## src/rtl/dbb_buf_pkg.sv

```systemverilog
// Shared types and constants for the DBB read-path credit buffer.
// r_beat_t carries one R beat at the default DBB widths.
package dbb_buf_pkg;

   localparam int unsigned DBB_MAX_BURST = 16;
   localparam int unsigned DBB_ID_W      = 8;
   localparam int unsigned DBB_DATA_W    = 64;

   typedef struct packed {
      logic [DBB_DATA_W-1:0] data;
      logic                  last;
      logic [DBB_ID_W-1:0]   id;
   } r_beat_t;

endpackage

```

## src/rtl/dbb_r_fifo.sv

```systemverilog
// Synchronous show-ahead FIFO. The head entry is always visible on rdata.
// A push into a full FIFO is accepted only together with a pop.
module dbb_r_fifo
   import dbb_buf_pkg::*;
#(
   parameter type         beat_t = r_beat_t,
   parameter int unsigned DEPTH  = 16,
   localparam int unsigned CW    = $clog2(DEPTH + 1)
) (
   input  logic          clk,
   input  logic          rst,
   input  logic          push,
   input  beat_t         wdata,
   input  logic          pop,
   output beat_t         rdata,
   output logic          full,
   output logic          empty,
   output logic [CW-1:0] count
);

   localparam int unsigned AW = (DEPTH > 1) ? $clog2(DEPTH) : 1;

   logic [AW-1:0] wr_ptr_r;
   logic [AW-1:0] rd_ptr_r;
   logic [CW-1:0] count_r;
   logic [CW-1:0] count_nxt_s;
   logic          do_push_s;
   logic          do_pop_s;
   beat_t         mem_r [DEPTH];

   function automatic logic [AW-1:0] next_ptr(input logic [AW-1:0] ptr);
      return (ptr == AW'(DEPTH - 1)) ? {AW{1'b0}} : ptr + AW'(1);
   endfunction

   assign full      = (count_r == CW'(DEPTH));
   assign empty     = (count_r == {CW{1'b0}});
   assign count     = count_r;
   assign rdata     = mem_r[rd_ptr_r];
   assign do_pop_s  = pop & ~empty;
   assign do_push_s = push & (~full | do_pop_s);

   // occupancy update from the accepted push/pop pair
   always_comb begin
      count_nxt_s = count_r;
      case ({do_push_s, do_pop_s})
         2'b10:   count_nxt_s = count_r + CW'(1);
         2'b01:   count_nxt_s = count_r - CW'(1);
         default: count_nxt_s = count_r;
      endcase
   end

   // pointer and occupancy registers
   always_ff @(posedge clk or posedge rst) begin
      if (rst) begin
         wr_ptr_r <= {AW{1'b0}};
         rd_ptr_r <= {AW{1'b0}};
         count_r  <= {CW{1'b0}};
      end else begin
         if (do_push_s) wr_ptr_r <= next_ptr(wr_ptr_r);
         if (do_pop_s)  rd_ptr_r <= next_ptr(rd_ptr_r);
         count_r <= count_nxt_s;
      end
   end

   // storage; contents need no reset
   always_ff @(posedge clk) begin
      if (do_push_s) mem_r[wr_ptr_r] <= wdata;
   end

endmodule

```

## src/rtl/dbb_rd_credit_buffer.sv

```systemverilog
// Read-path buffer between NVDLA DBB and axi2mem: AR is forwarded only when every
// beat of the burst has FIFO space reserved, so axi2mem R data is never stalled.
module dbb_rd_credit_buffer
   import dbb_buf_pkg::*;
#(
   parameter int unsigned ID_WIDTH   = 8,
   parameter int unsigned ADDR_WIDTH = 32,
   parameter int unsigned DATA_WIDTH = 64,
   parameter int unsigned LEN_WIDTH  = 4,
   parameter int unsigned DEPTH      = 16
) (
   input  logic                         clk,
   input  logic                         rst,
   input  logic                         s_ar_valid,
   output logic                         s_ar_ready,
   input  logic [ADDR_WIDTH-1:0]        s_ar_addr,
   input  logic [LEN_WIDTH-1:0]         s_ar_len,
   input  logic [ID_WIDTH-1:0]          s_ar_id,
   output logic                         s_r_valid,
   input  logic                         s_r_ready,
   output logic [DATA_WIDTH-1:0]        s_r_data,
   output logic                         s_r_last,
   output logic [ID_WIDTH-1:0]          s_r_id,
   output logic                         m_ar_valid,
   input  logic                         m_ar_ready,
   output logic [ADDR_WIDTH-1:0]        m_ar_addr,
   output logic [LEN_WIDTH-1:0]         m_ar_len,
   output logic [ID_WIDTH-1:0]          m_ar_id,
   input  logic                         m_r_valid,
   output logic                         m_r_ready,
   input  logic [DATA_WIDTH-1:0]        m_r_data,
   input  logic                         m_r_last,
   input  logic [ID_WIDTH-1:0]          m_r_id,
   output logic [$clog2(DEPTH+1)-1:0]   reserved_o,
   output logic                         ovf_err_o
);

   localparam int unsigned CW = $clog2(DEPTH + 1);

   if (DEPTH < (32'd1 << LEN_WIDTH)) begin : g_depth_chk
      $error("dbb_rd_credit_buffer: DEPTH must hold the longest burst");
   end

   typedef struct packed {
      logic [DATA_WIDTH-1:0] data;
      logic                  last;
      logic [ID_WIDTH-1:0]   id;
   } beat_t;

   logic [CW-1:0] reserved_r;
   logic [CW-1:0] reserved_nxt_s;
   logic [CW:0]   need_s;
   logic          fits_s;
   logic          ar_fire_s;
   logic          push_s;
   logic          pop_s;
   logic          full_s;
   logic          empty_s;
   logic [CW-1:0] count_s;
   logic          ovf_r;
   beat_t         wbeat_s;
   beat_t         head_s;

   // one extra bit so reserved + len + 1 cannot wrap
   assign need_s    = {1'b0, reserved_r} + (CW+1)'(s_ar_len) + (CW+1)'(1);
   assign fits_s    = (need_s <= (CW+1)'(DEPTH));
   assign m_ar_valid = s_ar_valid & fits_s;
   assign s_ar_ready = m_ar_ready & fits_s;
   assign m_ar_addr  = s_ar_addr;
   assign m_ar_len   = s_ar_len;
   assign m_ar_id    = s_ar_id;
   assign ar_fire_s  = m_ar_valid & m_ar_ready;

   assign m_r_ready = ~full_s;
   assign push_s    = m_r_valid & m_r_ready;
   assign s_r_valid = ~empty_s;
   assign pop_s     = s_r_valid & s_r_ready;
   assign wbeat_s   = '{data: m_r_data, last: m_r_last, id: m_r_id};
   assign s_r_data  = head_s.data;
   assign s_r_last  = head_s.last;
   assign s_r_id    = head_s.id;

   assign reserved_o = reserved_r;
   assign ovf_err_o  = ovf_r;

   // credit arithmetic: add a whole burst on AR fire, release one beat per pop
   always_comb begin
      reserved_nxt_s = reserved_r;
      if (ar_fire_s) begin
         reserved_nxt_s = reserved_nxt_s + CW'(s_ar_len) + CW'(1);
      end else begin
         reserved_nxt_s = reserved_nxt_s;
      end
      if (pop_s) begin
         reserved_nxt_s = reserved_nxt_s - CW'(1);
      end else begin
         reserved_nxt_s = reserved_nxt_s;
      end
   end

   // credit counter and sticky overflow detector
   always_ff @(posedge clk or posedge rst) begin
      if (rst) begin
         reserved_r <= {CW{1'b0}};
         ovf_r      <= 1'b0;
      end else begin
         reserved_r <= reserved_nxt_s;
         ovf_r      <= ovf_r | (m_r_valid & (count_s == CW'(DEPTH)));
      end
   end

   dbb_r_fifo #(
      .beat_t (beat_t),
      .DEPTH  (DEPTH)
   ) u_fifo (
      .clk   (clk),
      .rst   (rst),
      .push  (push_s),
      .wdata (wbeat_s),
      .pop   (pop_s),
      .rdata (head_s),
      .full  (full_s),
      .empty (empty_s),
      .count (count_s)
   );

endmodule
```

## config.mk

```make
export PLATFORM = asap7
export DESIGN_NAME = dbb_rd_credit_buffer
export DESIGN_NICKNAME = d
export VERILOG_FILES = /design/src/rtl/dbb_buf_pkg.sv /design/src/rtl/dbb_r_fifo.sv /design/src/rtl/dbb_rd_credit_buffer.sv
export SDC_FILE = /design/constraint.sdc
export NUM_CORES = 1
export LEC_CHECK = 0
export ABC_AREA = 1
export BUFFER_PORTS_ARGS = -buffer_cell BUFx2_ASAP7_75t_R
export CAP_MARGIN = 15
export CORE_UTILIZATION = 67
export CORNER = TC
export DETAILED_ROUTE_END_ITERATION = 7
export GPL_ROUTABILITY_DRIVEN = 1
export PLACE_DENSITY = 0.88
export REMOVE_ABC_BUFFERS = 1
export SLEW_MARGIN = 20
export SYNTH_ARGS = -nofsm -noshare
export SYNTH_HDL_FRONTEND = slang
export SYNTH_SLANG_ARGS = --single-unit
```

## constraint.sdc

```tcl
# times in ps, capacitances in fF
create_clock -name clk -period 720 [get_ports clk]
set_input_delay 72 -clock clk [delete_from_list [all_inputs] [get_ports clk]]
set_output_delay 72 -clock clk [all_outputs]
set_load 2 [all_outputs]
```

==> impl_results.md, run 1 <==
* Synthesized flop and latch total at 1,187
* Rel. slew slack at -1.597%
* Die Ht at 36.29 um
* Max Cap Violations at 0
* Worst-path fanout max at 134
* Primary FF master, synth: DFFHQNx1
* Overflow after GRT at 0
* Fraction of layout cells with a size suffix above 1 at 29.22%
* GR peak layer: M2
* Initial core utilization at 67.65%
* HPWL after DPL at 8879 um
* H-tree Lvls at 2
* Unrepaired setup endpoints after global routing: false
* Mapped Avg Cell Area at 0.1330 um^2
* Switch Pwr at 3.845 mW
* Placement row count at 126
* Failing checks: max-slew violations
* Clock power share at 12.8%
* CTS tree: built
* Global routing usage on M3 at 29.61%
* WL/cell at 2.652 um
* Synthesis Warnings at 1
* Placer Congestion at 0.5569
* # diodes at 0
* Hold Path Class: input port to flip-flop
* Fmax at 1.496 GHz
* Die area at 0.001317 mm^2
* Layout Nets at 5,857
* Top cells by area, synth: DFFHQNx1 43%, OA21x2 16%, NAND2x1 14%
* Iter 0 DRT Violations at 1,185
* P&R area growth vs syn at 3.079%
* Port Buffer Count at 169
* First-pass GRT wire length at 25,170 um
* Die X at 36.29 um
* Multi-input gate area at 393.5 um^2
* Post-detailed-route count of antenna-violating nets at 0
* Worst-case reg-to-reg path depth at 8
* Filler cells at 5,527
* Resized cells post-CTS at 0
* Aggregate global-route resource usage at 14.40%
* Worst-case clock buffer depth at 3
* Seq pwr share at 40.5%
* Logic pwr share at 46.7%
* Pint at 7.283 mW
* Synth cell types at 28
* Clk slew on worst S/H paths at 22 ps
* Crit path time final at 668.4 ps
* GR Util M4 at 2.226%
* Run status: finished with violations
* Least-Margin Pin Slew at 325.1 ps
* GR Util M2 at 36.04%
* Final Setup Violations at 0
* CTS Root Cell: BUFx8
* Most frequent cell after synthesis: NAND2x1
* Post-synthesis cell count at 5,924
* Switching share of power at 34.55%
* Vias per Instance at 8.740
* Setup CP Type: flip-flop to output pin
* Max-slew violation count at 20
* Synth cell count leaders: 1,235 x NAND2x1, 1,200 x OA21x2, 1,168 x DFFHQNx1
* WHS at 7.727 ps
* Pwr dens at 13,700 mW/mm^2
* Setup crit start kind: flip-flop
* Core footprint at 0.001165 mm^2
* Hold Crit Depth at 2
* VDD IR max at 6578 uV
* Clk_skew at 10.57 ps
* Top-level port count at 250
* Worst skew pair latency at 110 ps
* Register Area at 347.8 um^2
* Ys async rst share at 1.601%
* Static Leakage at 664.7 nW
* Largest net degree at the start of global routing at 169
* Post-synth top area share at 43.23%
* Worst EP arrival at 596 ps
* Drt first pass iters at 5
* Mapped Area at 787.9 um^2
* DRC Markers at 0
* Final Hold Vio Count at 0
* CTS sink cnt at 1,187
* Number of global-route vias before repair at 47,420
* Total vias in the final route at 53,250
* Drt total wl at 16,160 um
* Post-CTS setup buffer count at 0
* Area leader, netlist: DFFHQNx1
* Setup crit end kind: output pin
* CTS Buf Count at 59
* Period utilization at 92.83%
* Register area share after synthesis at 44.14%
* Fin Setup TNS at 0 ps
* Critical Path RT at 648 ps
-- timing repair --
item                                    CTS  global route
hold endpoints to repair                808            11
endpoints found under the setup margin    0             0
hold buffers                             70             2
-- worst paths after layout --
path | from | endpoint | slack, ps
setup / recovery | u_fifo.rd_ptr_r[0] | s_r_data[5] | 52
hold / removal | m_r_data[49] | u_fifo.mem_r[12][58] | 8
setup reg to reg | u_fifo.count[2] | u_fifo.mem_r[7][69] | 209
hold reg to reg | u_fifo.mem_r[3][11] | u_fifo.mem_r[3][11] | 65
max in group asynchronous | rst | u_fifo.rd_ptr_r[2] | 659
min in group asynchronous | rst | ovf_err_o | 18
-- state kept, by name, indices dropped and copies added (netlist names) --
register	cells
u_fifo.rd_ptr_r	4
reserved_o	5
u_fifo.count	5
ovf_err_o	1
u_fifo.wr_ptr_r	4
u_fifo.mem_r	1168
-- power groups by stage --
stage | Combinational [mW] | Clock, mW | Sequential, mW
floorplan | 4.16 | 0 | 4.64
global placement | 5.08 | 0 | 4.56
detailed placement | 5.13 | 0 | 4.57
CTS | 5.16 | 1.42 | 4.50
global route | 5.42 | 1.48 | 4.56
finish | 5.20 | 1.43 | 4.51
-- placed cells by master (no fill, tap or decap), types with 2 or more instances in the layout --
cell type,count
INVx1,26
NOR3x1,2
TIEHIx1,19
NAND2x1,1235
BUFx10,24
NOR2x1,66
XOR2x2,11
INVx3,4
OAI21x1,21
AND3x1,50
NOR2x2,5
INVx4,4
BUFx6f,44
AO32x1,74
NAND3x1,23
AND2x2,6
INVx5,3
BUFx24,11
BUFx4f,14
OA21x2,1200
FAx1,3
INVx2,2
DFFASRHQNx1,19
XNOR2x2,2
NAND2x2,4
DFFHQNx1,1168
AO21x1,764
BUFx16f,55
OR3x1,205
BUFx8,5
BUFx3,39
AOI21x1,413
BUFx2,251
-- logic make-up (layout without fill, tap and decap cells) --
kind of cell,Yosys count,in the layout,share of synthesized area [%]
compound gates,2472,2472,31.55
buf+inv,650,485,5.911
other cells,1,19,0.005552
fa+ha+maj,3,3,0.07772
flops,1187,1187,44.14
xor+xnor,14,14,0.2868
simple gates,1597,1597,18.03
-- metrics by stage --
step | setup slack (ps) | total power, mW | cell area [um^2] | cells | util (%)
2_1_floorplan | -8317 | 8.796 | 743.8 | 5327 | -
6_report | 51.59 | 11.13 | 812.2 | 6093 | 69.73
4_1_cts | 72.05 | 11.09 | 810.7 | 6088 | 69.60
3_3_place_gp | 200.2 | 9.638 | 778.4 | 5908 | 66.83
3_5_place_dp | 199.5 | 9.699 | 778.8 | 5911 | 66.87
5_1_grt | 60.00 | 11.45 | 812.2 | 6093 | 69.73
-- layout make-up --
| type | instances | share of cell area (%) |
|---|---|---|
| tie cells | 19 | 0.1023 |
| well taps | 316 | 1.135 |
| inverters | 35 | 0.2316 |
| multi-input cells | 4086 | 48.45 |
| clock buffers | 100 | 3.174 |
| clock inverters | 7 | 0.1185 |
| flip-flops and latches | 1187 | 42.82 |
| repair buffers | 343 | 3.966 |
-- worst max-delay path: stages (launching register included) --
cell and delay, ps:
DFFASRHQNx1 74, BUFx6f 56, BUFx10 76, AO21x1 47, AO21x1 18, AND3x1 28
NOR2x1 11, AO32x1 42, BUFx2 25
-- layer usage --
metal	part of all wire, %	routed length, um	vias up
M7	0.0062	1	-
M6	0.32	51	16
M5	1.8	298	50
M4	13	2032	300
M3	48	7812	3683
M2	37	5964	29550
M1	-	-	19650
No activity file was read; power rests on OpenSTA's default activity.
==> run 2: changes to the inputs <==
clock period = 785 ps   (was 720 ps; I/O delays follow)
==> run 2 against run 1 <==
The flow still finishes with violations (max-slew violations). Combinational power shrank 7.9%. Clock power shrank 6%. Design area shrank 0.51%. Highest routed layer unchanged. Cell count shrank 1.4%. First-iteration DRC count grew 5.1%. Die area is the same. Sequential share of layout area grew 0.22 points. Critical path depth grew 1. Via count shrank 1.8%. Count of clock-buffer cells in the layout shrank 4. Sequential power shrank 8.4%. Largest cell class unchanged. Setup slack gained 67 ps. Critical endpoint is now s_r_data[21]. Critical path type unchanged.
==> impl_results.md, run 2 (synthesized netlist as in run 1, its figures left out) <==
* Max-slew violation count at 119 (+500%)
* Largest net degree at the start of global routing at 173 (+2.4%)
* Worst-case clock buffer depth at 3 (unchanged)
* Worst-path fanout max at 87 (-35%)
* Overflow after GRT at 0 (unchanged)
* H-tree Lvls at 2 (unchanged)
* Most frequent cells in the layout: 1,235 x NAND2x1, 1,200 x OA21x2, 1,168 x DFFHQNx1
* Unrepaired setup endpoints after global routing: false
* Total vias in the final route at 52,280 (-1.8%)
* Static Leakage at 657.4 nW (-1.1%)
* Vias per Instance at 8.701 (-0.45%)
* CTS Buf Count at 60 (+1.7%)
* Most common cell after layout, fill and taps aside: NAND2x1
* HPWL after DPL at 8273 um (-6.8%)
* Worst skew pair latency at 111 ps (about the same)
* Rel. slew slack at -59.29% (-58 points)
* Die Ht at 36.29 um (unchanged)
* Drt first pass iters at 4 (-1)
* Setup crit start kind: flip-flop
* Aggregate global-route resource usage at 14.26% (-0.14 points)
* Number of global-route vias before repair at 47,300 (-0.25%)
* Slowest stage delay, CP at 79 ps (+3 ps)
* P&R area growth vs syn at 2.556%
* Worst EP arrival at 588 ps (-8 ps)
* Crit path cell chain: BUFx3 > BUFx10 > BUFx24 > AO21x1 > AO21x1 > NAND2x1 > OA21x2 > AO32x1 > BUFx2
* Max Cap Violations at 0 (unchanged)
* Post-detailed-route count of antenna-violating nets at 0 (unchanged)
* WL/cell at 2.660 um (+0.30%)
* Run status: finished with violations
* Crit path time final at 666.8 ps
* Clk_skew at 9.297 ps (-1.273 ps)
* Drt total wl at 15,990 um (-1.1%)
* Resized cells post-CTS at 0 (unchanged)
* First-pass GRT wire length at 24,870 um (-1.2%)
* CP dominant cell by count: AO21x1
* Layout Nets at 5,768 (-1.5%)
* Fraction of layout cells with a size suffix above 1 at 28.17% (-1.0 points)
* CP top delay family: buffers and inverters
* Failing checks: max-slew violations
* Hold Path Class: input port to flip-flop
* Critical-path top delay cell: DFFASRHQNx1
* Least-Margin Pin Slew at 509.7 ps (+184.6 ps)
* CTS tree: built
* Core footprint at 0.001165 mm^2 (unchanged)
* Placer Congestion at 0.5530 (-0.70%)
* DRC Markers at 0 (unchanged)
* Setup CP Type: flip-flop to output pin
* Clk slew on worst S/H paths at 25 ps (+4 ps)
* Fmax at 1.500 GHz
* Top-level port count at 250 (unchanged)
* Initial core utilization at 67.65% (unchanged)
* Iter 0 DRT Violations at 1,245 (+5.1%)
* Post-layout util at 69.38% (-0.35 points)
* Max FFs per register at 1,168 (unchanged)
* Register with the most flip-flops: u_fifo.mem_r
* Pwr dens at 12,710 mW/mm^2 (-7.2%)
* CTS Root Cell: BUFx8
* VDD IR max at 5952 uV (-9.5%)
* Worst path bufs/invs at 4 (+1)
* CTS sink cnt at 1,187 (unchanged)
* Final worst setup slack at 118.2 ps (+66.63 ps)
* Final Setup Violations at 0 (unchanged)
* Setup crit end kind: output pin
* Post-CTS setup buffer count at 0 (unchanged)
* Pre-CTS setup slack at 255.1 ps (+55.64 ps)
* Die area at 0.001317 mm^2 (unchanged)
* Total Power at 10.27 mW (-7.7%)
* Die X at 36.29 um (unchanged)
* Final Hold Vio Count at 0 (unchanged)
* Period utilization at 84.94%
* Critical Path RT at 707 ps (+58 ps)
* Port Buffer Count at 169 (unchanged)
* Placement row count at 126 (unchanged)
* # diodes at 0 (unchanged)
run 2: changes by cell type in the layout (fill, tap and decap cells not counted), moves of 2 or more:
cell          before  now
BUFx10            24   30
BUFx16f           55   58
BUFx2            251  180
BUFx24            11   14
BUFx3             39   25
BUFx4f            14    9
BUFx6f            44   28
CKINVDCx5p33       0    2
INVx3              4   10
INVx5              3    5
run 2: through the flow:
stage | area [um^2] | std cells | TNS, ps | hold slack, ps
3_5_place_dp | 774.7 | 5879 | 0 | 64.34
5_1_grt | 808.0 | 6009 | 0 | 0.1764
2_1_floorplan | 743.8 | 5327 | -662987 | 63.37
6_report | 808.0 | 6009 | 0 | 5.779
3_3_place_gp | 774.7 | 5879 | 0 | 64.37
4_1_cts | 803.8 | 5995 | 0 | 0.06696
run 2: final timing paths:
path / from / endpoint / slack, ps / cells after the start
worst min register to register: u_fifo.mem_r[11][11] / u_fifo.mem_r[11][11] / 64 / 2
worst min-delay path: m_r_data[20] / u_fifo.mem_r[8][29] / 6 / 2
worst max register to register: u_fifo.count[2] / u_fifo.mem_r[14][23] / 245 / 10
min in group asynchronous: rst / u_fifo.count[3] / 11 / 2
max in group asynchronous: rst / u_fifo.rd_ptr_r[1] / 732 / 2
worst max-delay path: u_fifo.rd_ptr_r[0] / s_r_data[21] / 118 / 9
run 2: layout make-up:
cell class / instances / area [um^2]
Clock buffer: 96 / 26.32
Clock inverter: 17 / 2.654
Fill cell: 5797 / 356.7
Inverter: 35 / 1.881
Multi-Input combinational cell: 4086 / 393.5
Sequential cell: 1187 / 347.8
Tap cell: 316 / 9.215
Tie cell: 19 / 0.8311
Timing Repair Buffer: 253 / 25.85
run 2: power by group:
group	internal (mW)	total (mW)	switching, mW
Combinational	2.56	4.79	2.23
Sequential	3.46	4.13	0.675
Clock	0.719	1.35	0.633
run 2: routing by layer:
| layer | up-vias | wire [um] | GRT usage [%] | share of wire (%) |
|---|---|---|---|---|
| M1 | 19480 | - | - | - |
| M7 | - | 1 | 0 | 0.0063 |
| M4 | 287 | 2085 | 2.915 | 13 |
| M2 | 28900 | 5904 | 35.23 | 37 |
| M3 | 3559 | 7636 | 29.09 | 48 |
| M6 | 10 | 52 | 0.4711 | 0.33 |
| M5 | 52 | 306 | 1.986 | 1.9 |
run 2: timing repair:
action                                  CTS  global route
hold buffers                              3             5
endpoints found under the setup margin    0             0
endpoints found under the hold margin     5            11
==> run 3: changes to the inputs <==
CORE_UTILIZATION = 62   (was 67)
PLACE_DENSITY = 0.82   (was 0.88)
clock period = 620 ps   (was 785 ps; I/O delays follow)
==> run 3 against run 2 <==
The flow now finishes without violations. First-iteration DRC count down 11%. Sequential share of layout area down 0.32 points. Die area up 7.6%. Cell count up 1.5%. Critical path type unchanged.
==> impl_results.md, run 3 (synthesized netlist as in run 1, its figures left out) <==
* Vias per Instance at 8.665 (-0.42%)
* CP dominant cell by count: AO21x1
* Top-level port count at 250 (unchanged)
* Clk slew on worst S/H paths at 19 ps (-6 ps)
* Reg-to-Reg Start: u_fifo.count[2]
* Area post-placement at 776.8 um^2 (+0.27%)
* Drt first pass iters at 4 (unchanged)
* Port Buffer Count at 169 (unchanged)
* Register with the most flip-flops: u_fifo.mem_r
* Drt total wl at 16,250 um (+1.7%)
* VDD IR max at 9778 uV (+64%)
* Max-slew violation count at 0 (-100%)
* Worst-case clock buffer depth at 3 (unchanged)
* Clk_skew at 12.01 ps (+2.713 ps)
* Unrepaired setup endpoints after global routing: false
* Rel. slew slack at 5.259% (+65 points)
* Total vias in the final route at 52,830 (+1.0%)
* Least-Margin Pin Slew at 303.2 ps (-206.6 ps)
* CTS sink cnt at 1,187 (unchanged)
* Die area at 0.001417 mm^2 (+7.6%)
* WHS at 8.156 ps (+2.376 ps)
* R2r endpoint: u_fifo.mem_r[8][18]
* Setup crit start kind: flip-flop
* Die X at 37.65 um (+3.7%)
* Setup crit end kind: output pin
* Number of global-route vias before repair at 46,880 (-0.87%)
* Worst-path fanout max at 74 (-15%)
* WL/cell at 2.666 um (+0.20%)
* Worst skew pair latency at 112 ps (about the same)
* Worst path bufs/invs at 3 (-1)
* Post-detailed-route count of antenna-violating nets at 0 (unchanged)
* Static Leakage at 662.9 nW (+0.84%)
* CTS Root Cell: BUFx8
* Final Hold Vio Count at 0 (unchanged)
* Crit path time final at 616.0 ps
* Worst-case reg-to-reg path depth at 9 (-1)
* Fraction of layout cells with a size suffix above 1 at 29.12% (+0.95 points)
* # diodes at 0 (unchanged)
* Largest net degree at the start of global routing at 155 (-10%)
* Run status: finished, final reports clean
* Max FFs per register at 1,168 (unchanged)
* Pwr dens at 15,940 mW/mm^2 (+25%)
* Total Power at 12.98 mW (+26%)
* CTS Buf Count at 61 (+1.7%)
* Most frequent cells in the layout: 1,235 x NAND2x1, 1,200 x OA21x2, 1,168 x DFFHQNx1
* Max Cap Violations at 0 (unchanged)
* Slowest stage delay, CP at 110 ps (+32 ps)
* Post-CTS setup buffer count at 0 (unchanged)
* Critical Path RT at 558 ps (-148 ps)
* Hold Path Class: input port to async pin
* Layout Nets at 5,843 (+1.3%)
* Placement row count at 131 (+4.0%)
* Die Ht at 37.65 um (+3.7%)
* Number of cells on the critical path at 8 (-1)
* H-tree Lvls at 2 (unchanged)
* Final std cell area, no fill at 814.2 um^2 (+0.76%)
* R2R setup slack at 49 ps (-197 ps)
* DRC Markers at 0 (unchanged)
* Most common cell after layout, fill and taps aside: NAND2x1
* Fin Setup TNS at 0 ps (unchanged)
* Core footprint at 0.001259 mm^2 (+8.1%)
* Overflow after GRT at 0 (unchanged)
* Fmax at 1.623 GHz
* Period utilization at 99.35%
* Crit path cell chain: INVx6 > BUFx10 > AO21x1 > AO21x1 > AND3x1 > NOR2x1 > AO32x1 > BUFx2
* Placer Congestion at 0.5469 (-1.1%)
* P&R area growth vs syn at 3.335%
* Setup CP Type: flip-flop to output pin
* First-pass GRT wire length at 25,130 um (+1.0%)
* HPWL after DPL at 8451 um (+2.1%)
* CTS tree: built
* Final Setup Violations at 0 (unchanged)
* Critical-path top delay cell: DFFASRHQNx1
* Filler cells at 6,176 (+6.5%)
* Initial core utilization at 62.60% (-5.1 points)
* Aggregate global-route resource usage at 13.30% (-0.96 points)
* Iter 0 DRT Violations at 1,114 (-11%)
* Worst EP arrival at 554 ps (-34 ps)
* CP top delay family: buffers and inverters
==> run 3: changes by cell type in the layout (fill, tap and decap cells not counted), sizes merged <==
cell     change
BUF         +77
CKINVDC      -1
==> run 3: worst register-to-register path: cells and delay by family, from the launching register on <==
family | cells | stage delay (ps)
simple gates | 7 | 377
compound gates | 1 | 29
buf+inv | 1 | 64
flops | 1 | 82
==> run 3: layer usage <==
layer	track usage [%]	vias to the layer above	wire, um
M1	-	19630	-
M2	33.82	29430	6236
M3	26.83	3405	7815
M4	2.006	295	1838
M5	1.846	62	302
M6	0.4677	8	60
M7	0	-	0
==> run 3: metrics by stage <==
step / utilization (%) / std cells / worst slack (ps)
after CTS: 64.40 / 6089 / 6.884
after global routing: 64.68 / 6097 / 2.830
after global placement: 61.71 / 5894 / 137.0
after floorplan: - / 5327 / -8407
final: 64.68 / 6097 / 4.001
after detailed placement: 61.71 / 5894 / 130.7
==> run 3: worst max path at each step <==
| stage | end | start | slack [ps] |
|---|---|---|---|
| after floorplan | s_r_data[0] | u_fifo.rd_ptr_r[0] | -8407 |
| after global placement | u_fifo.mem_r[8][66] | u_fifo.count[2] | 137 |
| after detailed placement | u_fifo.mem_r[8][66] | u_fifo.count[2] | 131 |
| after CTS | s_r_data[5] | u_fifo.rd_ptr_r[0] | 7 |
| after global routing | s_r_data[4] | u_fifo.rd_ptr_r[0] | 3 |
| final | s_r_data[36] | u_fifo.rd_ptr_r[0] | 4 |
==> run 3: cell type report <==
cell class | instances | area [um^2] | share of cell area [%]
multi-input combinational | 4086 | 393.5 | 48.33
tap | 328 | 9.564 | 1.175
tie | 19 | 0.8311 | 0.1021
timing repair buffer | 327 | 32.56 | 3.999
sequential | 1187 | 347.8 | 42.72
clock inverter | 16 | 2.304 | 0.2829
clock buffer | 99 | 25.72 | 3.159
inverter | 35 | 1.910 | 0.2346
==> run 3: what timing repair did <==
action,in CTS,in global routing
resized for setup,0,2
endpoints found under the setup margin,0,30
hold buffers,80,0
hold endpoints to repair,1189,0
==> run 3: power by group <==
group	total (mW)	internal (mW)	switching, mW
registers	5.23	4.38	0.853
clock network	1.68	0.879	0.800
logic	6.07	3.23	2.84
